--- src/rtl/mole_pkg.sv ---
// Shared types and constants for the whack-a-mole round controller.
package mole_pkg;

  typedef enum logic [2:0] {
    IDLE,
    GAP,
    SPAWN,
    WAIT_HIT,
    SCORE,
    WIN,
    LOSE
  } state_t;

  localparam logic [1:0] WINLOSE_NONE = 2'b00;
  localparam logic [1:0] WINLOSE_WIN  = 2'b10;
  localparam logic [1:0] WINLOSE_LOSE = 2'b01;

  // Fibonacci taps 8,6,5,4 expressed as a mask over bits [7:0].
  localparam logic [7:0] LFSR_TAPS = 8'b1011_1000;

endpackage

--- src/rtl/mole_lfsr8.sv ---
// Free-running 8-bit Fibonacci LFSR used to pick mole positions.
module mole_lfsr8
  import mole_pkg::*;
#(
  parameter logic [7:0] SEED = 8'hA5
) (
  input  logic       clk,
  input  logic       reset,
  output logic [7:0] value
);

  always_ff @(posedge clk) begin
    if (reset) begin
      value <= SEED;
    end else begin
      value <= {value[6:0], ^(value & LFSR_TAPS)};
    end
  end

endmodule

--- src/rtl/mole_round_ctrl.sv ---
// Whack-a-mole round sequencer: picks targets, times responses, keeps score
// and decides win/lose.
module mole_round_ctrl
  import mole_pkg::*;
#(
  parameter int         WIN_SCORE        = 10,
  parameter int         ROUND_CYCLES     = 50_000_000,
  parameter int         MIN_ROUND_CYCLES = 10_000_000,
  parameter int         SPEEDUP_CYCLES   = 4_000_000,
  parameter int         GAP_CYCLES       = 12_500_000,
  parameter logic [7:0] LFSR_SEED        = 8'hA5
) (
  input  logic       clk,
  input  logic       reset,
  input  logic       start,
  input  logic [7:0] buttonin,
  output logic [7:0] led,
  output logic [2:0] placement,
  output logic [3:0] score,
  output logic [1:0] winlose,
  output logic       inst_loss,
  output logic       busy
);

  localparam int MAX_CYCLES = (ROUND_CYCLES > GAP_CYCLES) ? ROUND_CYCLES : GAP_CYCLES;
  localparam int TW         = $clog2(MAX_CYCLES + 1);

  localparam logic [TW-1:0] ROUND_LEN   = TW'(ROUND_CYCLES);
  localparam logic [TW-1:0] MIN_LEN     = TW'(MIN_ROUND_CYCLES);
  localparam logic [TW-1:0] SPEEDUP_LEN = TW'(SPEEDUP_CYCLES);
  localparam logic [TW-1:0] GAP_LOAD    = TW'(GAP_CYCLES - 1);
  localparam logic [TW-1:0] TIMER_ONE   = TW'(1);
  localparam logic [3:0]    WIN_SCORE_L = 4'(WIN_SCORE);

  state_t        state;
  state_t        state_next;
  logic [7:0]    lfsr;
  logic [7:0]    btn_q;
  logic [7:0]    press;
  logic [TW-1:0] timer;
  logic [TW-1:0] round_len;
  logic [TW-1:0] round_len_fast;
  logic [2:0]    cand;
  logic [3:0]    score_inc;
  logic          unused_lfsr_hi;

  mole_lfsr8 #(
    .SEED (LFSR_SEED)
  ) u_lfsr (
    .clk   (clk),
    .reset (reset),
    .value (lfsr)
  );

  assign unused_lfsr_hi = ^lfsr[7:3];

  // Only rising edges count, so a held button never scores or loses twice.
  assign press = buttonin & ~btn_q;

  always_comb begin
    cand           = lfsr[2:0];
    score_inc      = score;
    round_len_fast = MIN_LEN;
    if (lfsr[2:0] == placement) begin
      cand = lfsr[2:0] + 3'd1;
    end
    if (score < WIN_SCORE_L) begin
      score_inc = score + 4'd1;
    end
    // Subtract only when the result stays at or above the floor; no wraparound.
    if (round_len > SPEEDUP_LEN && (round_len - SPEEDUP_LEN) >= MIN_LEN) begin
      round_len_fast = round_len - SPEEDUP_LEN;
    end
  end

  always_ff @(posedge clk) begin
    if (reset) begin
      state <= IDLE;
    end else begin
      state <= state_next;
    end
  end

  always_comb begin
    state_next = state;
    busy       = 1'b0;
    case (state)
      IDLE, WIN, LOSE: begin
        if (start) begin
          state_next = GAP;
        end
      end
      GAP: begin
        busy = 1'b1;
        if (timer == '0) begin
          state_next = SPAWN;
        end
      end
      SPAWN: begin
        busy       = 1'b1;
        state_next = WAIT_HIT;
      end
      WAIT_HIT: begin
        busy = 1'b1;
        if (press == led) begin
          state_next = SCORE;
        end else if (press != 8'd0) begin
          state_next = LOSE;
        end else if (timer == '0) begin
          state_next = LOSE;
        end
      end
      SCORE: begin
        busy = 1'b1;
        if (score_inc == WIN_SCORE_L) begin
          state_next = WIN;
        end else begin
          state_next = GAP;
        end
      end
      default: state_next = IDLE;
    endcase
  end

  always_ff @(posedge clk) begin
    if (reset) begin
      btn_q     <= '0;
      led       <= '0;
      placement <= '0;
      score     <= '0;
      winlose   <= WINLOSE_NONE;
      inst_loss <= 1'b0;
      round_len <= ROUND_LEN;
      timer     <= '0;
    end else begin
      btn_q     <= buttonin;
      inst_loss <= 1'b0;
      case (state)
        IDLE, WIN, LOSE: begin
          if (start) begin
            score     <= '0;
            winlose   <= WINLOSE_NONE;
            round_len <= ROUND_LEN;
            timer     <= GAP_LOAD;
          end
        end
        GAP: begin
          if (timer != '0) begin
            timer <= timer - TIMER_ONE;
          end
        end
        SPAWN: begin
          placement <= cand;
          led       <= 8'd1 << cand;
          timer     <= round_len - TIMER_ONE;
        end
        WAIT_HIT: begin
          if (state_next == SCORE) begin
            led <= '0;
          end else if (state_next == LOSE) begin
            led       <= '0;
            score     <= '0;
            winlose   <= WINLOSE_LOSE;
            inst_loss <= 1'b1;
          end else begin
            timer <= timer - TIMER_ONE;
          end
        end
        SCORE: begin
          score     <= score_inc;
          round_len <= round_len_fast;
          if (score_inc == WIN_SCORE_L) begin
            winlose <= WINLOSE_WIN;
          end else begin
            timer <= GAP_LOAD;
          end
        end
        default: ;
      endcase
    end
  end

endmodule

--- config.mk ---
export PLATFORM = asap7
export DESIGN_NAME = mole_round_ctrl
export DESIGN_NICKNAME = d
export VERILOG_FILES = /design/src/rtl/mole_pkg.sv /design/src/rtl/mole_lfsr8.sv /design/src/rtl/mole_round_ctrl.sv
export SDC_FILE = /design/constraint.sdc
export NUM_CORES = 1
export LEC_CHECK = 0
export BUFFER_PORTS_ARGS = -buffer_cell BUFx2_ASAP7_75t_R
export CORE_AREA = 1 1 13.5 13.7
export CORNER = TC
export DETAILED_ROUTE_END_ITERATION = 12
export DIE_AREA = 0 0 14.5 14.7
export PLACE_DENSITY = 0.74
export RECOVER_POWER = 50
export SYNTH_ARGS = -nofsm -noshare
export SYNTH_HDL_FRONTEND = slang
export SYNTH_HIERARCHICAL = 1
export SYNTH_MINIMUM_KEEP_SIZE = 0
export SYNTH_SLANG_ARGS = --single-unit
--- constraint.sdc ---
# times in ps, capacitances in fF
create_clock -name clk -period 410 [get_ports clk]
set_input_delay 82 -clock clk [delete_from_list [all_inputs] [get_ports clk]]
set_output_delay 82 -clock clk [all_outputs]
set_load 10 [all_outputs]
After elaboration in Yosys (flattened, before gate mapping)
Index checks and enable logic that the tools add are counted.

Add/sub/neg operators: 5. Magnitude comparators: 3. Eq/ne operators: 19. Shift operators: 1. Mux-type cells: 32. Bitwise logic cells: 3. Reductions and logical operators: 18.

Operators with widths (number): 26-bit two-way mux (7); 26-bit one-hot mux with 5 select lines (1); 26-bit one-hot mux with 2 select lines (1); 26-bit by 1-bit subtractor with 26-bit output (second input constant) (2); 26-bit by 24-bit >= comparator with 1-bit output (second input constant) (1); 26-bit by 22-bit > comparator with 1-bit output (second input constant) (1); 26-bit logical NOT (1); 26-bit nonzero test (1); 26-bit by 22-bit subtractor with 26-bit output (second input constant) (1); 3-bit two-way mux (7); 4-bit two-way mux (4); 8-bit two-way mux (2); 8-bit one-hot mux with 2 select lines (1); 3-bit == test (second input constant) (5); 3-bit one-hot mux with 5 select lines (1); 2-bit != test (second input constant) (7); 4-bit one-hot mux with 3 select lines (1); 8-bit AND (1); 8-bit == test (1); 2-bit two-way mux (4); 8-bit NOT (1); 8-bit nonzero test (1); 8-bit parity (1); 1-bit by 3-bit << shifter with 8-bit output (first input constant) (1); other kinds (22) (27).

Bits in registers: 89. Bits of input ports: 11. Output and inout port bits: 19. Logic and storage cells: 91.

Depth between registers and ports, before layout
Gate-level depths: netlist (run 1).

Depth in word-level cells: 10. Gate-level depth with buffers: 12. Mapped depth without buffers: 9.

By module
Netlist (run 1), hierarchy kept.

Modules (own cells, without submodules): mole_round_ctrl (instances 1, cells each 595, area each 72.346 sq um); mole_lfsr8 (instances 1, cells each 28, area each 4.024 sq um).

Worst setup path before layout (run 1)
Ideal clock, no wire load.

Kind: register -> register. Start point: reg score[2]. End point: reg timer[12]. Data arrival time: 353.6 ps. Data required time: 389.7 ps. Path slack: 36.1 ps. Cell stages (with the launch flop): 11. Buffers on the path: 2. Period minus slack after synthesis: 373.9 ps. Path through: DFFHQNx1 > INVx1 > OR3x1 > OA211x2 > AND3x1 > OA211x2 > OAI21x1 > BUFx3 > BUFx4f > NAND2x1 > AND3x1.

Word-level cells in the longest chain between the ends: 8.

Ends and longest elaborated chain: start: declaration (RTL line mole_round_ctrl.sv:19) `output logic [3:0] score,`; start signal: assignment (RTL line mole_round_ctrl.sv:170) `score <= score_inc;`; 4-bit by 1-bit adder with 4-bit output / 4-bit < comparator (equally long branches) (RTL line mole_round_ctrl.sv:68, mole_round_ctrl.sv:67); 4-bit two-way mux * (RTL line mole_round_ctrl.sv:67) `if (score < WIN_SCORE_L) begin`; 4-bit == test * (RTL line mole_round_ctrl.sv:115, mole_round_ctrl.sv:172); 3-bit two-way mux (RTL line mole_round_ctrl.sv:115) `if (score_inc == WIN_SCORE_L) begin`; 3-bit one-hot mux with 5 select lines (RTL line mole_round_ctrl.sv:87) `case (state)`; 3-bit == test, on equally long branches (RTL line mole_round_ctrl.sv:160, mole_round_ctrl.sv:158); 2-bit != test (no source line); 6-bit AND reduction (no source line) *; end signal: assignment (RTL line mole_round_ctrl.sv:149) `timer <= timer - TIMER_ONE;`; end signal: assignment (RTL line mole_round_ctrl.sv:155) `timer <= round_len - TIMER_ONE;`; end signal: assignment (RTL line mole_round_ctrl.sv:166) `timer <= timer - TIMER_ONE;`; end: declaration (RTL line mole_round_ctrl.sv:40) `logic [TW-1:0] timer;`.

Every way passes the cells marked *; elsewhere a longest branch is shown, timed or not. A chain may end at the register's enable or synchronous reset.

Final worst setup path (run 1)
Start point: reg timer[2]. End point: reg timer[21].

Word-level cells in the longest chain between the ends: 8.

Ends and longest elaborated chain: 26-bit logical NOT (RTL line mole_round_ctrl.sv:95, mole_round_ctrl.sv:109); 3-bit two-way mux (RTL line mole_round_ctrl.sv:109) `end else if (timer == '0) begin`; 3-bit two-way mux (RTL line mole_round_ctrl.sv:107) `end else if (press != 8'd0) begin`; 3-bit two-way mux (RTL line mole_round_ctrl.sv:105) `if (press == led) begin`; 3-bit one-hot mux with 5 select lines (RTL line mole_round_ctrl.sv:87); 3-bit == test, on equally long branches (RTL line mole_round_ctrl.sv:160, mole_round_ctrl.sv:158); 2-bit != test (no source line); 6-bit AND reduction (no source line).

Parallel ways exist; a longest one is shown, timed or not. The select of a mux whose other input is x is not followed.

==> metrics.yaml, run 1 <==
status: "completed"
fin_crit_sh_pct: 95.3
fin_nets: 658
design.die.area_um2: 213
overflow: 0
wire_per_inst_um: 1.97
htree_levels: 3
slew_viol_final: 0
dr_total_vias: 5569
p_leak_uw: 0.0753
hpwl_mm: 1.09
start_kind: "flip-flop"
final_common_cell: "DFFHQNx1"
ff2ff_path_depth: 10
hold_violations: 0
clk_latency_ps: 67
cts_buffers: 9
drtAntennaViolNets: 0
clock_sink_count: 82
max_freq_mhz: 2560
syn-instance-count: 618
start_util_pct: 49.2
postCtsHoldBufs: 0
track_usage_pct: 8.64
post_drt_via_cell_ratio: 7.49
gp_congestion: 0.566
first_pass_iters: 4
slew_headroom_pct: 51.4
cts_resized: 0
die_w_um: 14.5
netlist_area_um2: 76.2
cts_tree: "done"
core_um2: 155
cp-end-kind: "flip-flop"
max_slew.worst_pin.slew_ps: 156
setup_violations: 0
r2r-start: "timer[2]$_SDFFE_PP0P_"
rows: 46
grt_first_pass_wirelength_mm: 2.41
vdd_drop_max_mv: 3.12
drt_iter0_markers: 99
die_h_um: 14.7
crit_required_ps: 463
hp-class: "primary input to flip-flop"
clockBufferDepth: 2
drive_above_1_share_pct: 33.1
setup_tns_ps: 0
powerDensity_nw_per_um2: 6760
postCtsSetupRepairBufs: 0
cp-startpoint: "timer[2]$_SDFFE_PP0P_"
syn_to_final_growth_pct: 8.42
boundaryPins: 30
n_fill_cell: 808
grt_busiest_layer: "M3"
drv_cap: 0
timing.hold.ws_ps: 32.8
grt_use_m3_pct: 18.8
finClkSkew_ps: 5.57
arrival_ps: 443
grt_pass1_vias: 5193
worstHoldPathCells: 2
n_antenna_cell: 0
clk_pin_slew_ps: 29
drc: 0
crit_path_max_fanout: 41
synth.avg_cell_area_um2: 0.123
layout_common_cells: "DFFHQNx1 (82), INVx1 (59), NAND2x1 (48)"
rsz0062_at_grt: "no"
critical_path_class: "flip-flop to flip-flop"
synth_fp_nets: 629
drt_wl_total_mm: 1.47
post-route-min-period_ps: 391
grt_util_m2_pct: 18.2
use_m4_pct: 2.18
grt_max_degree: 42
hold_path.startpoint: "buttonin[7]"
port_buffers: 29
cts_root_buf: "BUFx4"
synth_warnings: 33
-- through the flow --
stage | util, % | power, µW | cells | setup slack, ps | instance area [µm²]
global route | 53.3 | 572 | 744 | 9.31 | 82.6
detailed placement | 51.7 | 375 | 728 | 12.5 | 80.1
CTS | 53.4 | 560 | 744 | 25.7 | 82.7
floorplan | - | 360 | 618 | 36.1 | 76.2
finish | 53.3 | 558 | 744 | 19.2 | 82.6
global placement | 51.7 | 373 | 728 | 20.3 | 80.1
-- path summary, 6_finish.rpt --
| path | to | slack, ps |
|---|---|---|
| max | timer[21]$_SDFFE_PP0P_ | 19 |
| min | btn_q[7]$_SDFF_PP0_ | 33 |
| max reg2reg | timer[21]$_SDFFE_PP0P_ | 19 |
| min reg2reg | u_lfsr/value[7]$_SDFF_PP1_ | 47 |
-- area by class of cell --
class	count	area (µm²)	share of cell area [%]
clock inverters	4	0.627	0.759
repair buffers	55	4.56	5.53
multi-input cells	438	46.2	55.9
well taps	92	2.68	3.25
clock buffers	12	1.91	2.31
inverters	61	2.71	3.28
flip-flops and latches	82	23.9	29.0
-- registers in the layout, indices dropped and copies added, names as in the netlist, 2 cells and up --
name and count:
led 8, btn_q 8, placement 3, round_len 19, timer 26, score 4, state 3, u_lfsr/value 8
winlose 2
-- worst max-delay path, cell delays in order (launching register included) --
cell      delay [ps]
DFFHQNx1          61
BUFx2             29
AND4x1            36
AND4x1            42
AND3x1            34
OAI21x1           10
OA211x2           41
OAI21x1           18
BUFx10            39
OR4x1             27
AND3x1            24
-- metal layers --
metal | share of wire [%] | wire (µm)
M7 | 0 | 0
M5 | 2.5 | 37
M4 | 7.2 | 105
M3 | 53 | 775
M2 | 37 | 547
M6 | 0 | 0
-- report_power, final --
part	internal [µW]	total [µW]	switching [µW]	leakage, µW
clock	98.8	192	93.6	0.00317
sequential	247	257	9.78	0.0182
combinational	52.4	109	56.3	0.0539
total	398	558	160	0.0753
No activity file was read; power rests on OpenSTA's default activity.
==> run 2, diff against run 1 <==
Clock period 410 ps to 390 ps, I/O delays scaled along.
==> run 2 against run 1 <==
Compared with the run above: sequential share of layout area shrank 0.25 points; critical path type unchanged; utilization grew 0.50 points; critical path depth shrank 1.
==> metrics.yaml, run 2 (same netlist as run 1, synthesis figures left out) <==
cp_top_family: "simple AND/OR/NAND/NOR gates"
preCtsSetupSlack_ps: 6.36
port_buffers: 29
design.die.area_um2: 213
die_h_um: 14.7
cp-end-kind: "flip-flop"
wire_per_inst_um: 1.93
grt_first_pass_wirelength_mm: 2.37
dr_total_vias: 5515
status: "completed"
crit_chain: "INVx2 > OR3x1 > BUFx3 > AO21x1 > AND3x1 > AND5x2 > XNOR2x1 > AO21x1 > OA211x2"
drt_iter0_markers: 142
die_w_um: 14.5
rsz0062_at_grt: "no"
regMostFlops: "timer"
grt_max_degree: 33
vdd_drop_max_mv: 2.35
p_leak_uw: 0.0776
clk_latency_ps: 67
boundaryPins: 30
critical_path_class: "flip-flop to flip-flop"
post-route-min-period_ps: 380
dp_cells: 736
worstHoldPathCells: 2
crit_slowest_cell: "DFFHQNx1"
cp_common_cell: "AO21x1"
reg.largest.list: "timer x26, round_len x19"
final_common_cell: "DFFHQNx1"
crit_path_max_fanout: 17
first_pass_iters: 4
drv_cap: 0
grt_pass1_vias: 5155
fin_nets: 666
syn_to_final_growth_pct: 9.44
drtAntennaViolNets: 0
cts_buffers: 9
htree_levels: 3
n_fill_cell: 803
n_antenna_cell: 0
placed_area_um2: 81.0
clockBufferDepth: 2
cts_tree: "done"
finClkSkew_ps: 4.89
gp_congestion: 0.575
setup_ws_ps: 10.1
max_stage_delay_ps: 64
hp-class: "primary input to flip-flop"
rows: 46
setup_tns_ps: 0
r2r_slack_ps: 10
hold_violations: 0
clock_sink_count: 82
slew_viol_final: 0
critPathBufInv: 2
fin_area_um2: 83.3
arrival_ps: 435
fin_cells: 752
post_drt_via_cell_ratio: 7.33
fin_crit_sh_pct: 97.4
track_usage_pct: 8.56
timing.hold.ws_ps: 28.6
largest_reg_flops: 26
ff2ff_path_depth: 9
start_util_pct: 49.2
powerDensity_nw_per_um2: 7140
drive_above_1_share_pct: 34.1
cp.depth: 9
hpwl_mm: 1.09
drt_wl_total_mm: 1.45
crit_required_ps: 445
start_kind: "flip-flop"
core_um2: 155
slew_headroom_pct: 51.5
overflow: 0
clk_pin_slew_ps: 29
setup_violations: 0
drc: 0
max_slew.worst_pin.slew_ps: 155
max_freq_mhz: 2630
cts_root_buf: "BUFx4"
layout_common_cells: "DFFHQNx1 (81), INVx1 (59), NAND2x1 (48)"
## run 2: cell types whose count changed in the layout (fill, tap and decap cells not counted)
cell          change
BUFx10            +1
BUFx3             +5
BUFx4f            -1
BUFx6f            +3
CKINVDCx5p33      -1
DFFHQNx1          -1
DFFHQNx2          +1
INVx3             +1
INVx5             -3
INVx6             +3
## run 2: power breakdown
part	leakage, µW	total (µW)	switching, µW	internal (µW)
registers	0.0183	270	10.1	259
clock network	0.00335	210	100	110
logic	0.0560	115	59.4	56.0
## run 2: worst register-to-register path, stage by stage (launching register included)
cell      delay (ps)
DFFHQNx1          64
INVx2             36
OR3x1             40
BUFx3             40
AO21x1            38
AND3x1            36
AND5x2            46
XNOR2x1           23
AO21x1            19
OA211x2           26
## run 2: what timing repair did
| action | CTS | global route |
|---|---|---|
| setup endpoints to repair | 0 | 8 |
| hold buffers | 0 | 0 |
| setup buffers | 0 | 0 |
| resized for setup | 0 | 2 |
## run 2: layout make-up
cell class              instances  area, µm²  area share (%)
flip-flops and latches         82       23.9            28.7
clock inverters                 4      0.423           0.507
repair buffers                 63       5.44            6.53
multi-input cells             438       46.2            55.4
clock buffers                  12       2.00            2.40
well taps                      92       2.68            3.22
inverters                      61       2.71            3.25
## run 2: stage by stage
step / utilization (%) / total power [µW]
finish: 53.8 / 595
floorplan: - / 379
global route: 53.8 / 610
CTS: 53.8 / 596
detailed placement: 52.3 / 395
global placement: 52.3 / 393
## run 2: path summary, 6_finish.rpt
| kind | startpoint | endpoint |
|---|---|---|
| worst min register to register | u_lfsr/value[6]$_SDFF_PP0_ | u_lfsr/value[7]$_SDFF_PP1_ |
| worst min-delay path | buttonin[3] | btn_q[3]$_SDFF_PP0_ |
| worst max register to register | state[0]$_SDFF_PP0_ | timer[25]$_SDFFE_PP0P_ |
| worst max-delay path | state[0]$_SDFF_PP0_ | timer[25]$_SDFFE_PP0P_ |
## run 2: layer usage
metal | GRT usage, % | wire (µm) | share of wire [%] | vias up
M1 | - | - | - | 2222
M2 | 18.1 | 547 | 38 | 3000
M6 | 0 | 0 | 0 | 0
M5 | 2.38 | 27 | 1.9 | 0
M3 | 18.7 | 779 | 54 | 267
M4 | 2.03 | 98 | 6.7 | 26
M7 | 0 | 0 | 0 | -
==> run 3, diff against run 2 <==
Settings changed: ABC_AREA set to 1, CORE_AREA 1 1 13.5 13.7 to 1 1 13.9 14.1, CTS_CLUSTER_DIAMETER set to 5, DIE_AREA 0 0 14.5 14.7 to 0 0 14.9 15.1, PLACE_DENSITY 0.74 to 0.81.
==> run 3 against run 2 <==
Compared with the run above: synthesized cell count up 7.3%; combinational power up 19%; synthesized area up 7.0%; cell area up 12%; clock skew up 0.69 ps; flip-flop and latch count unchanged; clock-buffer cell count down 2; wire length up 6.4%; die area up 5.6%; non-clock buffer count up 30; sequential share of layout area down 3.1 points; power down 0.79%; critical path type unchanged.
==> metrics.yaml, run 3 <==
status: "completed"
preCtsSetupSlack_ps: -9.60
utilization_pct: 56.1
m3_length_um: 817
max_freq_mhz: 2580
arrival_ps: 439
layout_common_cells: "NAND2x1 (86), DFFHQNx1 (80), INVx1 (74)"
design.die.area_um2: 225
reg.largest.list: "timer x26, round_len x19"
setup_ws_ps: 2.32
synth_warnings: 33
cp_top_family: "compound AO/OA/AOI/OAI gates"
track_usage_pct: 8.16
wire_per_inst_um: 1.83
synth_fp_nets: 674
finClkSkew_ps: 5.58
post-route-min-period_ps: 388
setup_tns_ps: 0
crit_chain: "BUFx6f > BUFx4f > AO21x1 > OA21x2 > NAND2x2 > OA21x2 > AOI21x1 > AOI21x1 > BUFx6f > NAND3x2 > BUFx6f > AOI21x1 > NAND2x1 > AOI21x1"
vdd_drop_max_mv: 2.20
crit_path_max_fanout: 5
setup_violations: 0
p_leak_uw: 0.0888
critical_path_class: "flip-flop to flip-flop"
max_stage_delay_ps: 75
cts_tree: "done"
post_drt_via_cell_ratio: 6.76
boundaryPins: 30
clock_sink_count: 82
hold_violations: 0
grt_first_pass_wirelength_mm: 2.42
wl_m4_um: 114
overflow: 0
regMostFlops: "timer"
clockBufferDepth: 2
hpwl_mm: 1.15
slew_headroom_pct: 65.3
cts_root_buf: "BUFx4"
die_h_um: 15.1
syn_to_final_growth_pct: 14.7
grt_max_degree: 47
grt_pass1_vias: 5294
crit_slowest_cell: "DFFHQNx2"
cp_common_cell: "AOI21x1"
timing.hold.ws_ps: 27.9
rsz0062_at_grt: "yes"
fin_nets: 756
powerDensity_nw_per_um2: 6320
postCtsHoldBufs: 0
clk_latency_ps: 68
start_util_pct: 48.9
cp-end-kind: "flip-flop"
dr_total_vias: 5720
first_pass_iters: 3
fin_cells: 846
cts_buffers: 9
max_slew.worst_pin.slew_ps: 111
port_buffers: 29
critPathBufInv: 4
htree_levels: 3
n_antenna_cell: 0
drt_iter0_markers: 103
rows: 48
dp_cells: 801
drt_wl_total_mm: 1.55
drive_above_1_share_pct: 34.0
drtAntennaViolNets: 0
drv_cap: 0
die_w_um: 14.9
crit_required_ps: 441
hp-class: "primary input to flip-flop"
start_kind: "flip-flop"
core_um2: 167
drc: 0
largest_reg_flops: 26
syn-instance-count: 663
clk_pin_slew_ps: 30
synth.avg_cell_area_um2: 0.123
slew_viol_final: 0
drt-m2-wl_um: 589
netlist_area_um2: 81.5
gp_congestion: 0.547
fin_crit_sh_pct: 99.4
final_common_cell: "NAND2x1"
==> run 3: routing by layer <==
metal / GRT usage [%] / up-vias / share of wire, %
M4: 1.80 / 26 / 7.4
M3: 17.9 / 260 / 53
M7: 0 / - / 0
M1: - / 2301 / -
M2: 17.5 / 3133 / 38
M6: 0 / 0 / 0
M5: 1.95 / 0 / 1.5
==> run 3: worst register-to-register path, delay by kind of cell, from the launching register on <==
kind                   cells  stage delay, ps
AO/OA/AOI/OAI              7             152
flip-flops                 1              75
buffers and inverters      4             101
AND/OR/NAND/NOR            3              43
==> run 3: final cells by class <==
type | instances | area (µm²)
well taps | 96 | 2.80
clock buffers | 10 | 1.36
inverters | 85 | 3.95
clock inverters | 6 | 1.08
repair buffers | 93 | 8.49
flip-flops and latches | 82 | 23.9
multi-input cells | 474 | 51.8
fillers | 799 | 73.1
==> run 3: final timing paths <==
kind / end / slack (ps) / startpoint / depth (start not counted)
setup / recovery: timer[25]$_SDFFE_PP0P_ / 2 / state[2]$_SDFF_PP0_ / 14
hold / removal: btn_q[1]$_SDFF_PP0_ / 28 / buttonin[1] / 2
setup reg to reg: timer[25]$_SDFFE_PP0P_ / 2 / state[2]$_SDFF_PP0_ / 14
hold reg to reg: u_lfsr/value[7]$_SDFF_PP1_ / 48 / u_lfsr/value[6]$_SDFF_PP0_ / 1
==> run 3: per-stage QoR <==
| step | total power [µW] | area [µm²] |
|---|---|---|
| floorplan | 393 | 81.5 |
| global placement | 410 | 87.7 |
| detailed placement | 412 | 87.7 |
| CTS | 586 | 90.6 |
| global route | 606 | 93.4 |
| finish | 590 | 93.4 |
==> run 3: power breakdown <==
group	internal, µW	switching [µW]
logic	61.6	75.2
clock network	77.8	104
registers	260	11.7
total	400	190
==> run 3: timing repair <==
item	CTS	global route
setup buffers	3	24
gates resized for setup	8	13
gates cloned	0	2
endpoints found under the hold margin	0	0
pin swaps	1	17
setup endpoints to repair	10	29
